File: config.mk
export PLATFORM = asap7
export DESIGN_NAME = pc_sequencer
export DESIGN_NICKNAME = d
export VERILOG_FILES = /design/src/rtl/pc_sequencer.sv
export SDC_FILE = /design/constraint.sdc
export NUM_CORES = 1
export LEC_CHECK = 0
export BUFFER_PORTS_ARGS = -buffer_cell BUFx2_ASAP7_75t_R
export CAP_MARGIN = 20
export CORE_ASPECT_RATIO = 1.2
export CORE_MARGIN = 3
export CORE_UTILIZATION = 26
export CORNER = BC
export DETAILED_ROUTE_END_ITERATION = 8
export HOLD_SLACK_MARGIN = 10.0
export SLEW_MARGIN = 10
export SYNTH_ARGS = -nofsm -noshare
export SYNTH_HDL_FRONTEND = slang
export SYNTH_SLANG_ARGS = --single-unit
File: constraint.sdc
# times in ps, capacitances in fF
create_clock -name clk -period 202 [get_ports clk]
set_input_delay 30.3 -clock clk [delete_from_list [all_inputs] [get_ports clk]]
set_output_delay 30.3 -clock clk [all_outputs]
set_load 1 [all_outputs]
File: src/rtl/pc_sequencer.sv
// Instruction fetch sequencer: fetches from instruction memory at pc, hands the
// word to the core, then commands the ProgramCounter with a sequential or branch increment.
module pc_sequencer #(
  parameter int unsigned TIMEOUT_CYC = 16
) (
  input  logic        clk,
  input  logic        reset,
  input  logic [31:0] pc,
  input  logic        stall,
  output logic        imem_req,
  output logic [31:0] imem_addr,
  input  logic        imem_ack,
  input  logic [31:0] imem_rdata,
  output logic        instr_valid,
  output logic [31:0] instr,
  input  logic        instr_ready,
  input  logic        branch_taken,
  input  logic [31:0] branch_offset,
  output logic        pc_inc,
  output logic        pc_sel,
  output logic [31:0] pc_incr,
  output logic        fault
);

  typedef enum logic [2:0] {
    S_IDLE,
    S_FETCH,
    S_ISSUE,
    S_UPDATE,
    S_FAULT
  } state_t;

  localparam logic [7:0] LAST_WAIT = 8'(TIMEOUT_CYC - 1);

  state_t      state_q, state_d;
  logic [7:0]  wait_q, wait_d;
  logic [31:0] instr_q, instr_d;
  logic [31:0] offset_q, offset_d;
  logic        taken_q, taken_d;

  logic        req_c;
  logic        valid_c;
  logic        inc_c;
  logic        sel_c;
  logic [31:0] incr_c;
  logic        fault_c;

  always_ff @(posedge clk) begin
    if (reset) begin
      state_q  <= S_IDLE;
      wait_q   <= '0;
      instr_q  <= '0;
      offset_q <= '0;
      taken_q  <= 1'b0;
    end else begin
      state_q  <= state_d;
      wait_q   <= wait_d;
      instr_q  <= instr_d;
      offset_q <= offset_d;
      taken_q  <= taken_d;
    end
  end

  // wait_q == 0 marks the first FETCH cycle, where pc alignment is judged.
  always_comb begin
    state_d  = state_q;
    wait_d   = wait_q;
    instr_d  = instr_q;
    offset_d = offset_q;
    taken_d  = taken_q;
    req_c    = 1'b0;
    valid_c  = 1'b0;
    inc_c    = 1'b0;
    sel_c    = 1'b0;
    incr_c   = '0;
    fault_c  = 1'b0;

    case (state_q)
      S_IDLE: begin
        if (!stall) begin
          state_d = S_FETCH;
          wait_d  = '0;
        end
      end

      S_FETCH: begin
        if (wait_q == 8'd0 && pc[1:0] != 2'b00) begin
          state_d = S_FAULT;
        end else begin
          req_c = 1'b1;
          if (imem_ack) begin
            instr_d = imem_rdata;
            state_d = S_ISSUE;
          end else if (wait_q == LAST_WAIT) begin
            state_d = S_FAULT;
          end else begin
            wait_d = wait_q + 8'd1;
          end
        end
      end

      S_ISSUE: begin
        valid_c = 1'b1;
        if (instr_ready) begin
          taken_d  = branch_taken;
          offset_d = branch_offset;
          state_d  = S_UPDATE;
        end
      end

      S_UPDATE: begin
        inc_c  = 1'b1;
        sel_c  = taken_q;
        incr_c = taken_q ? offset_q : 32'd4;
        if (stall) begin
          state_d = S_IDLE;
        end else begin
          state_d = S_FETCH;
          wait_d  = '0;
        end
      end

      S_FAULT: begin
        fault_c = 1'b1;
      end

      default: begin
        state_d = S_IDLE;
      end
    endcase
  end

  // Outputs are forced low while reset is held so nothing leaks before the edge.
  assign imem_req    = req_c & ~reset;
  assign imem_addr   = imem_req ? pc : 32'd0;
  assign instr_valid = valid_c & ~reset;
  assign instr       = (reset || state_q == S_FAULT) ? 32'd0 : instr_q;
  assign pc_inc      = inc_c & ~reset;
  assign pc_sel      = sel_c & ~reset;
  assign pc_incr     = reset ? 32'd0 : incr_c;
  assign fault       = fault_c & ~reset;

endmodule

==> PnR_summary.wiki, run 1 <==
{| class="wikitable"
! Metric !! Value
|-
| Top fanout value on the critical path || 6
|-
| Endpoint class of the critical path || primary output
|-
| Slack of the worst reg-to-reg path || -22 ps
|-
| R2R Path End || instr_q[28]
|-
| Post-Route Utilization || 43.24%
|-
| Max clock buf depth || 2
|-
| Crit path largest cell delay || 46 ps
|-
| IO buf count || 202
|-
| PnR Total Power || 0.001368 W
|-
| Vias post-DR || 5373
|-
| Post-route antenna net violation count || 0
|-
| Data required time at the worst endpoint || 172 ps
|-
| HPWL Detailed || 1.555 mm
|-
| Clk Latency, worst-skew pair || 47 ps
|-
| Clock net sink count || 76
|-
| Most area-consuming cells after synthesis || DFFHQNx1, OA211x2, NOR2x1
|-
| Buffers & Inverters on Critical Path || 2
|-
| Startpoint of the worst-slack reg-to-reg timing path || wait_q[0]
|-
| Most common cell in the synthesized netlist || DFFHQNx1
|-
| Biggest area consumer among synthesized cells || DFFHQNx1
|-
| Crit path to || imem_addr[16]
|-
| Mean instance size in the synthesized netlist || 0.1293 um^2
|-
| Final Critical Period || 245.8 ps
|-
| Stages on worst setup path || 6
|-
| Final setup fails || 131
|-
| Worst reg2reg path depth || 9
|-
| Area fraction of the dominant cell type after synthesis || 39.95%
|-
| Routed WL per cell || 2.368 um
|-
| DRT Pass-1 Iters || 2
|-
| Largest net degree at the start of global routing || 28
|-
| Die footprint || 425.4 um^2
|-
| Sequential share of the synthesized area || 39.95%
|-
| Critical path arrival || 216 ps
|-
| Kind of critical path || reg2out
|-
| Final cell area excluding filler cells || 89.94 um^2
|-
| Nets || 863
|-
| Global-route wire length before repair || 2.885 mm
|-
| Violated checks || negative setup slack
|-
| Total number of yosys warnings || 1
|-
| Cell area after technology mapping || 55.48 um^2
|-
| Highest attainable clock frequency || 4068 MHz
|-
| Core Region || 208.0 um^2
|-
| Power per cell area || 15200 nW/um^2
|-
| H-tree levels || 3
|-
| Asr flop ratio synth || 0%
|-
| Max-Cap Viols || 0
|-
| Maximum VDD drop || 0.004457 V
|-
| Slew Limit Headroom || 83.98%
|-
| Post-Syn Nets || 531
|-
| Sequential cell area in the final layout || 22.19 um^2
|-
| Combined area of the multi-input logic cells || 31.16 um^2
|-
| Chip Width || 19.33 um
|-
| Overall overflow remaining after global route || 0
|-
| Max Slew Vio Count || 0
|-
| I/O Pins || 203
|-
| Hold path depth || 3
|-
| Final period utilization || 121.7%
|-
| Number of filler cells placed in the layout || 959
|-
| Final worst clock skew || 2.360 ps
|-
| Critical Path Start Type || register
|-
| CP Cell Sequence || AND4x1, AND3x4, NOR3x2, BUFx6f, AND2x2, BUFx3
|-
| Transition at the pin with the smallest max-transition slack || 51.25 ps
|-
| Placed standard-cell area || 73.48 um^2
|-
| Number of rows created at floorplan || 58
|-
| Synth unique cells || 29
|-
| Die Height || 22.00 um
|-
| P&R area growth vs syn || 62.13%
|-
| Gate count after technology mapping || 429
|-
| Final-report hold violation count || 0
|-
| Outcome || finished, violations left
|-
| CTS buffer count || 9
|-
| Worst Slack Setup Final || -43.82 ps
|-
| Iteration-0 DRC Markers || 100
|-
| Clock tree from TritonCTS || done
|-
| Share of layout cells above drive strength 1 || 65.27%
|-
| Cell chosen for the clock root || BUFx4
|-
| Antenna cells || 0
|-
| Unrepaired setup endpoints after global routing || true
|-
| Clock edge transition at the registers on the reported setup and hold paths || 19 ps
|-
| Count of unresolved DRC violations after routing || 0
|-
| Avg Vias per Cell || 6.092
|-
| Master of the slowest instance on the critical path || DFFHQNx1
|-
| Top FF cell, synth || DFFHQNx1
|-
| Critical path origin || wait_q[6]
|-
| Wire length after detailed routing || 2.089 mm
|-
| Worst hold-check path type || in2reg
|-
| Leakage || 65.13 nW
|-
| Post-Place Worst Slack || 4.739 ps
|-
| Commonest cells post-synth || DFFHQNx1, NOR2x1, OA211x2
|-
| GRT Resource Usage Total || 5.485%
|-
| Via count of the first global-routing pass || 5177
|-
| Initial standard-cell utilization of the core || 26.67%
|-
| Family with the most delay on the worst path || simple AND/OR/NAND/NOR gates
|-
| Routability congestion estimate || 0.5584
|-
| Flip-flop and latch count after synthesis || 76
|}
## cells by family (layout without fill, tap and decap cells)
| logic type | after synthesis | after routing | synth area share, % |
|---|---|---|---|
| AOI/OAI and AO/OA | 94 | 94 | 19.47 |
| buffers and inverters | 53 | 390 | 7.122 |
| DFF | 76 | 76 | 39.95 |
| and+or+nand+nor | 206 | 206 | 33.46 |
## metal layers
metal	routed length, um	part of all wire (%)	vias to the layer above	global-route usage, %
M2	682	33	2746	9.966
M5	231	11	4	4.162
M4	307	15	156	4.214
M6	0	0	0	0
M3	868	42	355	9.154
M1	-	-	2112	-
M7	0	0	-	0
## worst reg2reg max path, stage delays in order (launching register included)
cell	delay (ps)
DFFHQNx1	39
OA211x2	32
AND3x4	22
BUFx3	14
BUFx6f	11
OR3x2	30
BUFx6f	20
BUFx6f	20
NAND2x1	8
OA211x2	21
## how the worst min path moves through the flow
| stage | start | end | slack, ps |
|---|---|---|---|
| global placement | wait_q[7] | wait_q[7] | 49 |
| floorplan | imem_rdata[0] | instr_q[0] | 41 |
| detailed placement | wait_q[7] | wait_q[7] | 49 |
| finish | branch_offset[4] | offset_q[4] | 13 |
| global route | branch_offset[14] | offset_q[14] | 10 |
| CTS | branch_offset[19] | offset_q[19] | 10 |
## per-stage QoR
stage	TNS (ps)	hold slack, ps	instances
final	-4138	13.04	882
after global routing	-5256	10.02	882
after CTS	-4032	10.01	839
after detailed placement	0	49.42	741
after global placement	0	49.11	741
after floorplan	0	41.38	429
## area by class of cell
cell class              instances  area share, %
clock buffers                  15          2.286
flip-flops and latches         76          24.67
inverters                      17         0.8916
repair buffers                357          33.67
clock inverters                 1        0.08105
multi-input cells             300          34.64
well taps                     116          3.761
## sequential cells by signal (all words and copies together) (netlist names)
name / flops
offset_q: 32
instr_q: 32
wait_q: 8
taken_q: 1
state_q: 3
## placed cells by master (no fill, tap or decap), types with 2 or more instances in the layout
cell type and count:
BUFx3 39, INVx3 2, AND3x1 6, OAI21x1 4, AND5x1 2, NOR2x1 71, OR3x1 7, OR2x2 2
AOI21x1 4, OA21x2 7, INVx1 14, NAND2x2 4, NOR3x1 2, BUFx12f 2, BUFx6f 43, DFFHQNx1 74
AO21x1 8, AND2x2 12, AND4x1 2, NAND2x1 63, OR3x2 2, BUFx2 271, BUFx4 9, INVx2 2
BUFx4f 5, OR4x1 6, OA211x2 68, AND2x4 22, DFFHQNx2 2
## report_power, final
group | total [W] | leakage [nW] | switching, W | internal, W
Clock | 0.000463 | 1.77 | 0.000208 | 0.000255
Sequential | 0.000607 | 12.6 | 0.0000140 | 0.000593
Combinational | 0.000297 | 50.7 | 0.000127 | 0.000171
## what timing repair did
action / 4_1_cts / 5_1_grt
pin swaps: 5 / 2
endpoints found under the setup margin: 99 / 132
hold buffers: 72 / 29
endpoints found under the hold margin: 69 / 29
gates cloned: 6 / 7
resized for setup: 72 / 56
setup buffers: 4 / 8
Power figures use the tool's default switching activity.
==> inputs of run 2 (changes only) <==
Settings changed: CORE_UTILIZATION 26 to 40, PLACE_DENSITY from default to 0.7.
Clock period 202 ps to 298 ps, I/O delays scaled along.
==> PnR_summary.wiki, run 2 (same netlist as run 1, synthesis figures left out) <==
{| class="wikitable"
! Metric !! Value
|-
| Outcome || finished clean
|-
| Share of total power in combinational logic || 14.8%
|-
| Unrepaired setup endpoints after global routing || false
|-
| GRT Resource Usage Total || 6.481%
|-
| Beginning of the worst hold path || branch_offset[10]
|-
| Initial standard-cell utilization of the core || 41.78%
|-
| Max clock buf depth || 2
|-
| Number of instances resized during post-cts repair || 1
|-
| Wire length after detailed routing || 1.747 mm
|-
| Final-report hold violation count || 0
|-
| Via count of the first global-routing pass || 4473
|-
| Final Critical Period || 288.8 ps
|-
| Cell chosen for the clock root || BUFx4
|-
| Slack of the worst reg-to-reg path || 56 ps
|-
| Worst reg2reg path depth || 6
|-
| Chip Width || 16.75 um
|-
| Critical Path Start Type || register
|-
| DRT Pass-1 Iters || 4
|-
| Power per cell area || 12450 nW/um^2
|-
| Net switching fraction of the power || 24.85%
|-
| Final cell area excluding filler cells || 74.21 um^2
|-
| Startpoint of the worst-slack reg-to-reg timing path || state_q[2]
|-
| Clock net sink count || 76
|-
| Count of unresolved DRC violations after routing || 0
|-
| Routability congestion estimate || 0.5608
|-
| Worst Slack Setup Final || 9.223 ps
|-
| Share of layout cells above drive strength 1 || 56.25%
|-
| CTS buffer count || 9
|-
| Most common library cell in the layout ignoring fill and taps || BUFx2
|-
| Crit path to || imem_addr[17]
|-
| Max-Cap Viols || 0
|-
| Final worst clock skew || 2.842 ps
|-
| Largest registers in the final layout || instr_q: 32 flops, offset_q: 32 flops, wait_q: 8 flops
|-
| Highest attainable clock frequency || 3463 MHz
|-
| Die footprint || 316.6 um^2
|-
| Post-route antenna net violation count || 0
|-
| Critical path arrival || 244 ps
|-
| Hold buffer count at CTS || 0
|-
| Slew Limit Headroom || 67.72%
|-
| Clock edge transition at the registers on the reported setup and hold paths || 22 ps
|-
| Most frequent cells in the layout || BUFx2, DFFHQNx1, NOR2x1
|-
| Worst hold-check path type || in2reg
|-
| Endpoint class of the critical path || primary output
|-
| Core Region || 132.8 um^2
|-
| R2R Path End || instr_q[6]
|-
| Number of rows created at floorplan || 46
|-
| Leakage || 47.50 nW
|-
| H-tree levels || 3
|-
| Final TNS setup || 0 ps
|-
| Post-Place Worst Slack || 50.41 ps
|-
| I/O Pins || 203
|-
| Number of buffers inserted by post-CTS setup repair || 0
|-
| Avg Vias per Cell || 6.381
|-
| Final period utilization || 96.91%
|-
| P&R area growth vs syn || 33.77%
|-
| Clock tree from TritonCTS || done
|-
| Iteration-0 DRC Markers || 159
|-
| Die Height || 18.90 um
|-
| Maximum VDD drop || 0.005750 V
|-
| Clk Latency, worst-skew pair || 47 ps
|-
| Top fanout value on the critical path || 22
|-
| Sequential fraction of design power || 44.7%
|-
| Overall overflow remaining after global route || 0
|-
| Antenna cells || 0
|-
| Nets || 721
|-
| Power Internal || 0.0006942 W
|-
| Kind of critical path || reg2out
|-
| IO buf count || 202
|-
| Critical path origin || wait_q[4]
|-
| Global-route wire length before repair || 2.578 mm
|-
| Vias post-DR || 4569
|-
| Largest net degree at the start of global routing || 50
|-
| Routed WL per cell || 2.440 um
|-
| Clock Power Share || 40.4%
|-
| P_sw || 0.0002295 W
|-
| Max Slew Vio Count || 0
|-
| Final setup fails || 0
|-
| Transition at the pin with the smallest max-transition slack || 103.3 ps
|-
| Data required time at the worst endpoint || 253 ps
|-
| HPWL Detailed || 1.447 mm
|-
| Placed standard-cell area || 71.15 um^2
|}
[run 2: metal layers]
layer  wire, um  global-route usage [%]  vias to the layer above
M1            -                       -                     1828
M2          510                   10.59                     2265
M3          705                   10.99                      335
M4          319                   6.091                      141
M5          211                   4.845                        0
M6            0                       0                        0
M7            0                       0                        -
[run 2: cell type report]
cell class | instances | area (um^2)
Clock buffer | 13 | 2.347
Inverter | 17 | 0.7727
Fill cell | 712 | 58.58
Sequential cell | 76 | 22.19
Clock inverter | 3 | 0.5103
Timing Repair Buffer | 215 | 16.18
Multi-Input combinational cell | 300 | 29.52
Tap cell | 92 | 2.683
[run 2: power by group through the flow]
stage,registers [W],clock network [W],logic [W]
4_1_cts,0.000413,0.000378,0.000138
3_5_place_dp,0.000429,0,0.000136
6_report,0.000413,0.000374,0.000137
3_3_place_gp,0.000428,0,0.000135
5_1_grt,0.000414,0.000389,0.000144
2_1_floorplan,0.000426,0,0.0000969
[run 2: stage by stage]
step	cells	total power, W	utilization, %	hold WS, ps
6_report	716	0.0009238	55.88	14.46
5_1_grt	716	0.0009465	55.88	11.08
4_1_cts	716	0.0009285	55.83	13.48
3_5_place_dp	700	0.0005648	53.58	49.30
3_3_place_gp	700	0.0005636	53.58	49.40
2_1_floorplan	429	0.0005227	-	47.08
[run 2: how the worst min path moves through the flow]
stage                         to  slack (ps)  cells after the start
floorplan              wait_q[7]          47                      2
global placement       wait_q[7]          49                      2
detailed placement     wait_q[7]          49                      2
CTS                  offset_q[9]          13                      2
global route         instr_q[29]          11                      2
finish              offset_q[10]          14                      2
[run 2: worst max-delay path, stage by stage, from the launching register on]
cell and delay, ps:
DFFHQNx2 52, AND4x2 34, AND3x2 28, NOR3x2 23, BUFx6f 25, AND2x2 17
BUFx2 14
==> inputs of run 3 (changes only) <==
Settings changed: CORE_UTILIZATION 40 to 30, PLACE_DENSITY 0.7 to default.
==> PnR_summary.wiki, run 3 (same netlist as run 1, synthesis figures left out) <==
{| class="wikitable"
! Metric !! Value
|-
| Slew Limit Headroom || 66.84%
|-
| Worst reg2reg path depth || 6
|-
| Critical path arrival || 234 ps
|-
| Max Slew Vio Count || 0
|-
| Stages on worst setup path || 6
|-
| Post-route antenna net violation count || 0
|-
| I/O Pins || 203
|-
| GRT Resource Usage Total || 5.508%
|-
| Final period utilization || 93.49%
|-
| Slack of the worst reg-to-reg path || 66 ps
|-
| Worst hold-check path type || in2reg
|-
| Leakage || 46.20 nW
|-
| Power per cell area || 11320 nW/um^2
|-
| Max clock buf depth || 2
|-
| HPWL Detailed || 1.457 mm
|-
| Antenna cells || 0
|-
| Final setup fails || 0
|-
| Initial standard-cell utilization of the core || 30.77%
|-
| Highest attainable clock frequency || 3589 MHz
|-
| Share of layout cells above drive strength 1 || 56.02%
|-
| Max-Cap Viols || 0
|-
| Beginning of the worst hold path || branch_offset[27]
|-
| Hold buffer count at CTS || 0
|-
| Final-report hold violation count || 0
|-
| Vias post-DR || 4603
|-
| Global-route wire length before repair || 2.594 mm
|-
| Count of unresolved DRC violations after routing || 0
|-
| Endpoint class of the critical path || primary output
|-
| Routability congestion estimate || 0.5457
|-
| Clk Latency, worst-skew pair || 47 ps
|-
| Hold path depth || 2
|-
| Avg Vias per Cell || 6.297
|-
| Clock edge transition at the registers on the reported setup and hold paths || 19 ps
|-
| Top fanout value on the critical path || 21
|-
| Clock tree from TritonCTS || done
|-
| Nets || 721
|-
| P&R area growth vs syn || 32.59%
|-
| Data required time at the worst endpoint || 253 ps
|-
| Critical Path Start Type || register
|-
| Final TNS setup || 0 ps
|-
| Most common library cell in the layout ignoring fill and taps || BUFx2
|-
| Outcome || finished clean
|-
| Hold worst-path end || offset_q[27]
|-
| Die Height || 20.90 um
|-
| Largest net degree at the start of global routing || 48
|-
| Via count of the first global-routing pass || 4426
|-
| Routed WL per cell || 2.460 um
|-
| Largest registers in the final layout || instr_q: 32 flops, offset_q: 32 flops, wait_q: 8 flops
|-
| R2R Path End || instr_q[30]
|-
| Wire length after detailed routing || 1.798 mm
|-
| DRT Pass-1 Iters || 2
|-
| Master of the slowest instance on the critical path || DFFHQNx2
|-
| Clock net sink count || 76
|-
| IO buf count || 202
|-
| Iteration-0 DRC Markers || 142
|-
| Transition at the pin with the smallest max-transition slack || 106.1 ps
|-
| Startpoint of the worst-slack reg-to-reg timing path || state_q[2]
|-
| CP Cell Sequence || AND4x1, AND3x2, NOR3x2, BUFx6f, AND2x2, BUFx2
|-
| H-tree levels || 3
|-
| Overall overflow remaining after global route || 0
|-
| Number of rows created at floorplan || 54
|-
| Most frequent cells in the layout || BUFx2, DFFHQNx1, NOR2x1
|-
| Die footprint || 384.8 um^2
|-
| Final Critical Period || 278.6 ps
|-
| Kind of critical path || reg2out
|-
| Worst hold slack after final layout || 14.50 ps
|-
| Final worst clock skew || 2.472 ps
|-
| CTS buffer count || 9
|-
| Crit path largest cell delay || 51 ps
|-
| Buffers & Inverters on Critical Path || 2
|-
| Cell chosen for the clock root || BUFx4
|-
| Core Region || 180.3 um^2
|-
| Maximum VDD drop || 0.004470 V
|-
| Unrepaired setup endpoints after global routing || false
|-
| Chip Width || 18.41 um
|-
| Family with the most delay on the worst path || simple AND/OR/NAND/NOR gates
|}
run 3: changes by cell type in the layout (fill, tap and decap cells not counted), sizes merged:
cell	previous run	this run
CKINVDC	1	0
run 3: routing by layer:
layer  up-vias  wire length [um]  GRT usage [%]
M1        1828                 -              -
M2        2289               570          9.427
M3         325               639          8.408
M4         161               296          4.830
M5           0               291          5.293
M6           0                 0              0
M7           -                 0              0
run 3: worst max-delay path by stage:
| stage | startpoint | endpoint | slack (ps) |
|---|---|---|---|
| 2_1_floorplan | wait_q[4] | imem_addr[22] | 85 |
| 3_3_place_gp | wait_q[4] | imem_addr[10] | 54 |
| 3_5_place_dp | wait_q[4] | imem_addr[16] | 49 |
| 4_1_cts | wait_q[4] | imem_addr[16] | 5 |
| 5_1_grt | state_q[2] | pc_incr[30] | 9 |
| 6_report | wait_q[4] | imem_addr[20] | 19 |
run 3: final cells by class:
type                       instances  area [um^2]
tap                              108        3.149
clock inverter                     2       0.1750
fill                             899        106.7
timing repair buffer             215        16.10
sequential                        76        22.19
multi-input combinational        300        29.51
clock buffer                      13        1.662
inverter                          17       0.7727
run 3: where the power goes:
part | total [W] | leakage (nW) | internal (W) | switching, W
logic | 0.000138 | 32.1 | 0.0000715 | 0.0000662
registers | 0.000414 | 12.6 | 0.000402 | 0.0000118
clock network | 0.000281 | 1.49 | 0.000141 | 0.000140
total | 0.000833 | 46.2 | 0.000615 | 0.000218
run 3: what timing repair did:
action / in CTS / in global routing
setup endpoints to repair: 21 / 21
setup buffers: 0 / 2
gates resized for setup: 1 / 2
run 3: metrics by stage:
stage	cell area [um^2]	std cells	power (W)	util, %	setup WS (ps)
2_1_floorplan	55.48	429	0.0005227	-	84.52
3_3_place_gp	71.38	714	0.0005636	39.59	53.53
3_5_place_dp	71.38	714	0.0005651	39.59	48.52
4_1_cts	73.35	729	0.0008398	40.68	4.858
5_1_grt	73.56	731	0.0008599	40.80	9.271
6_report	73.56	731	0.0008327	40.80	19.40
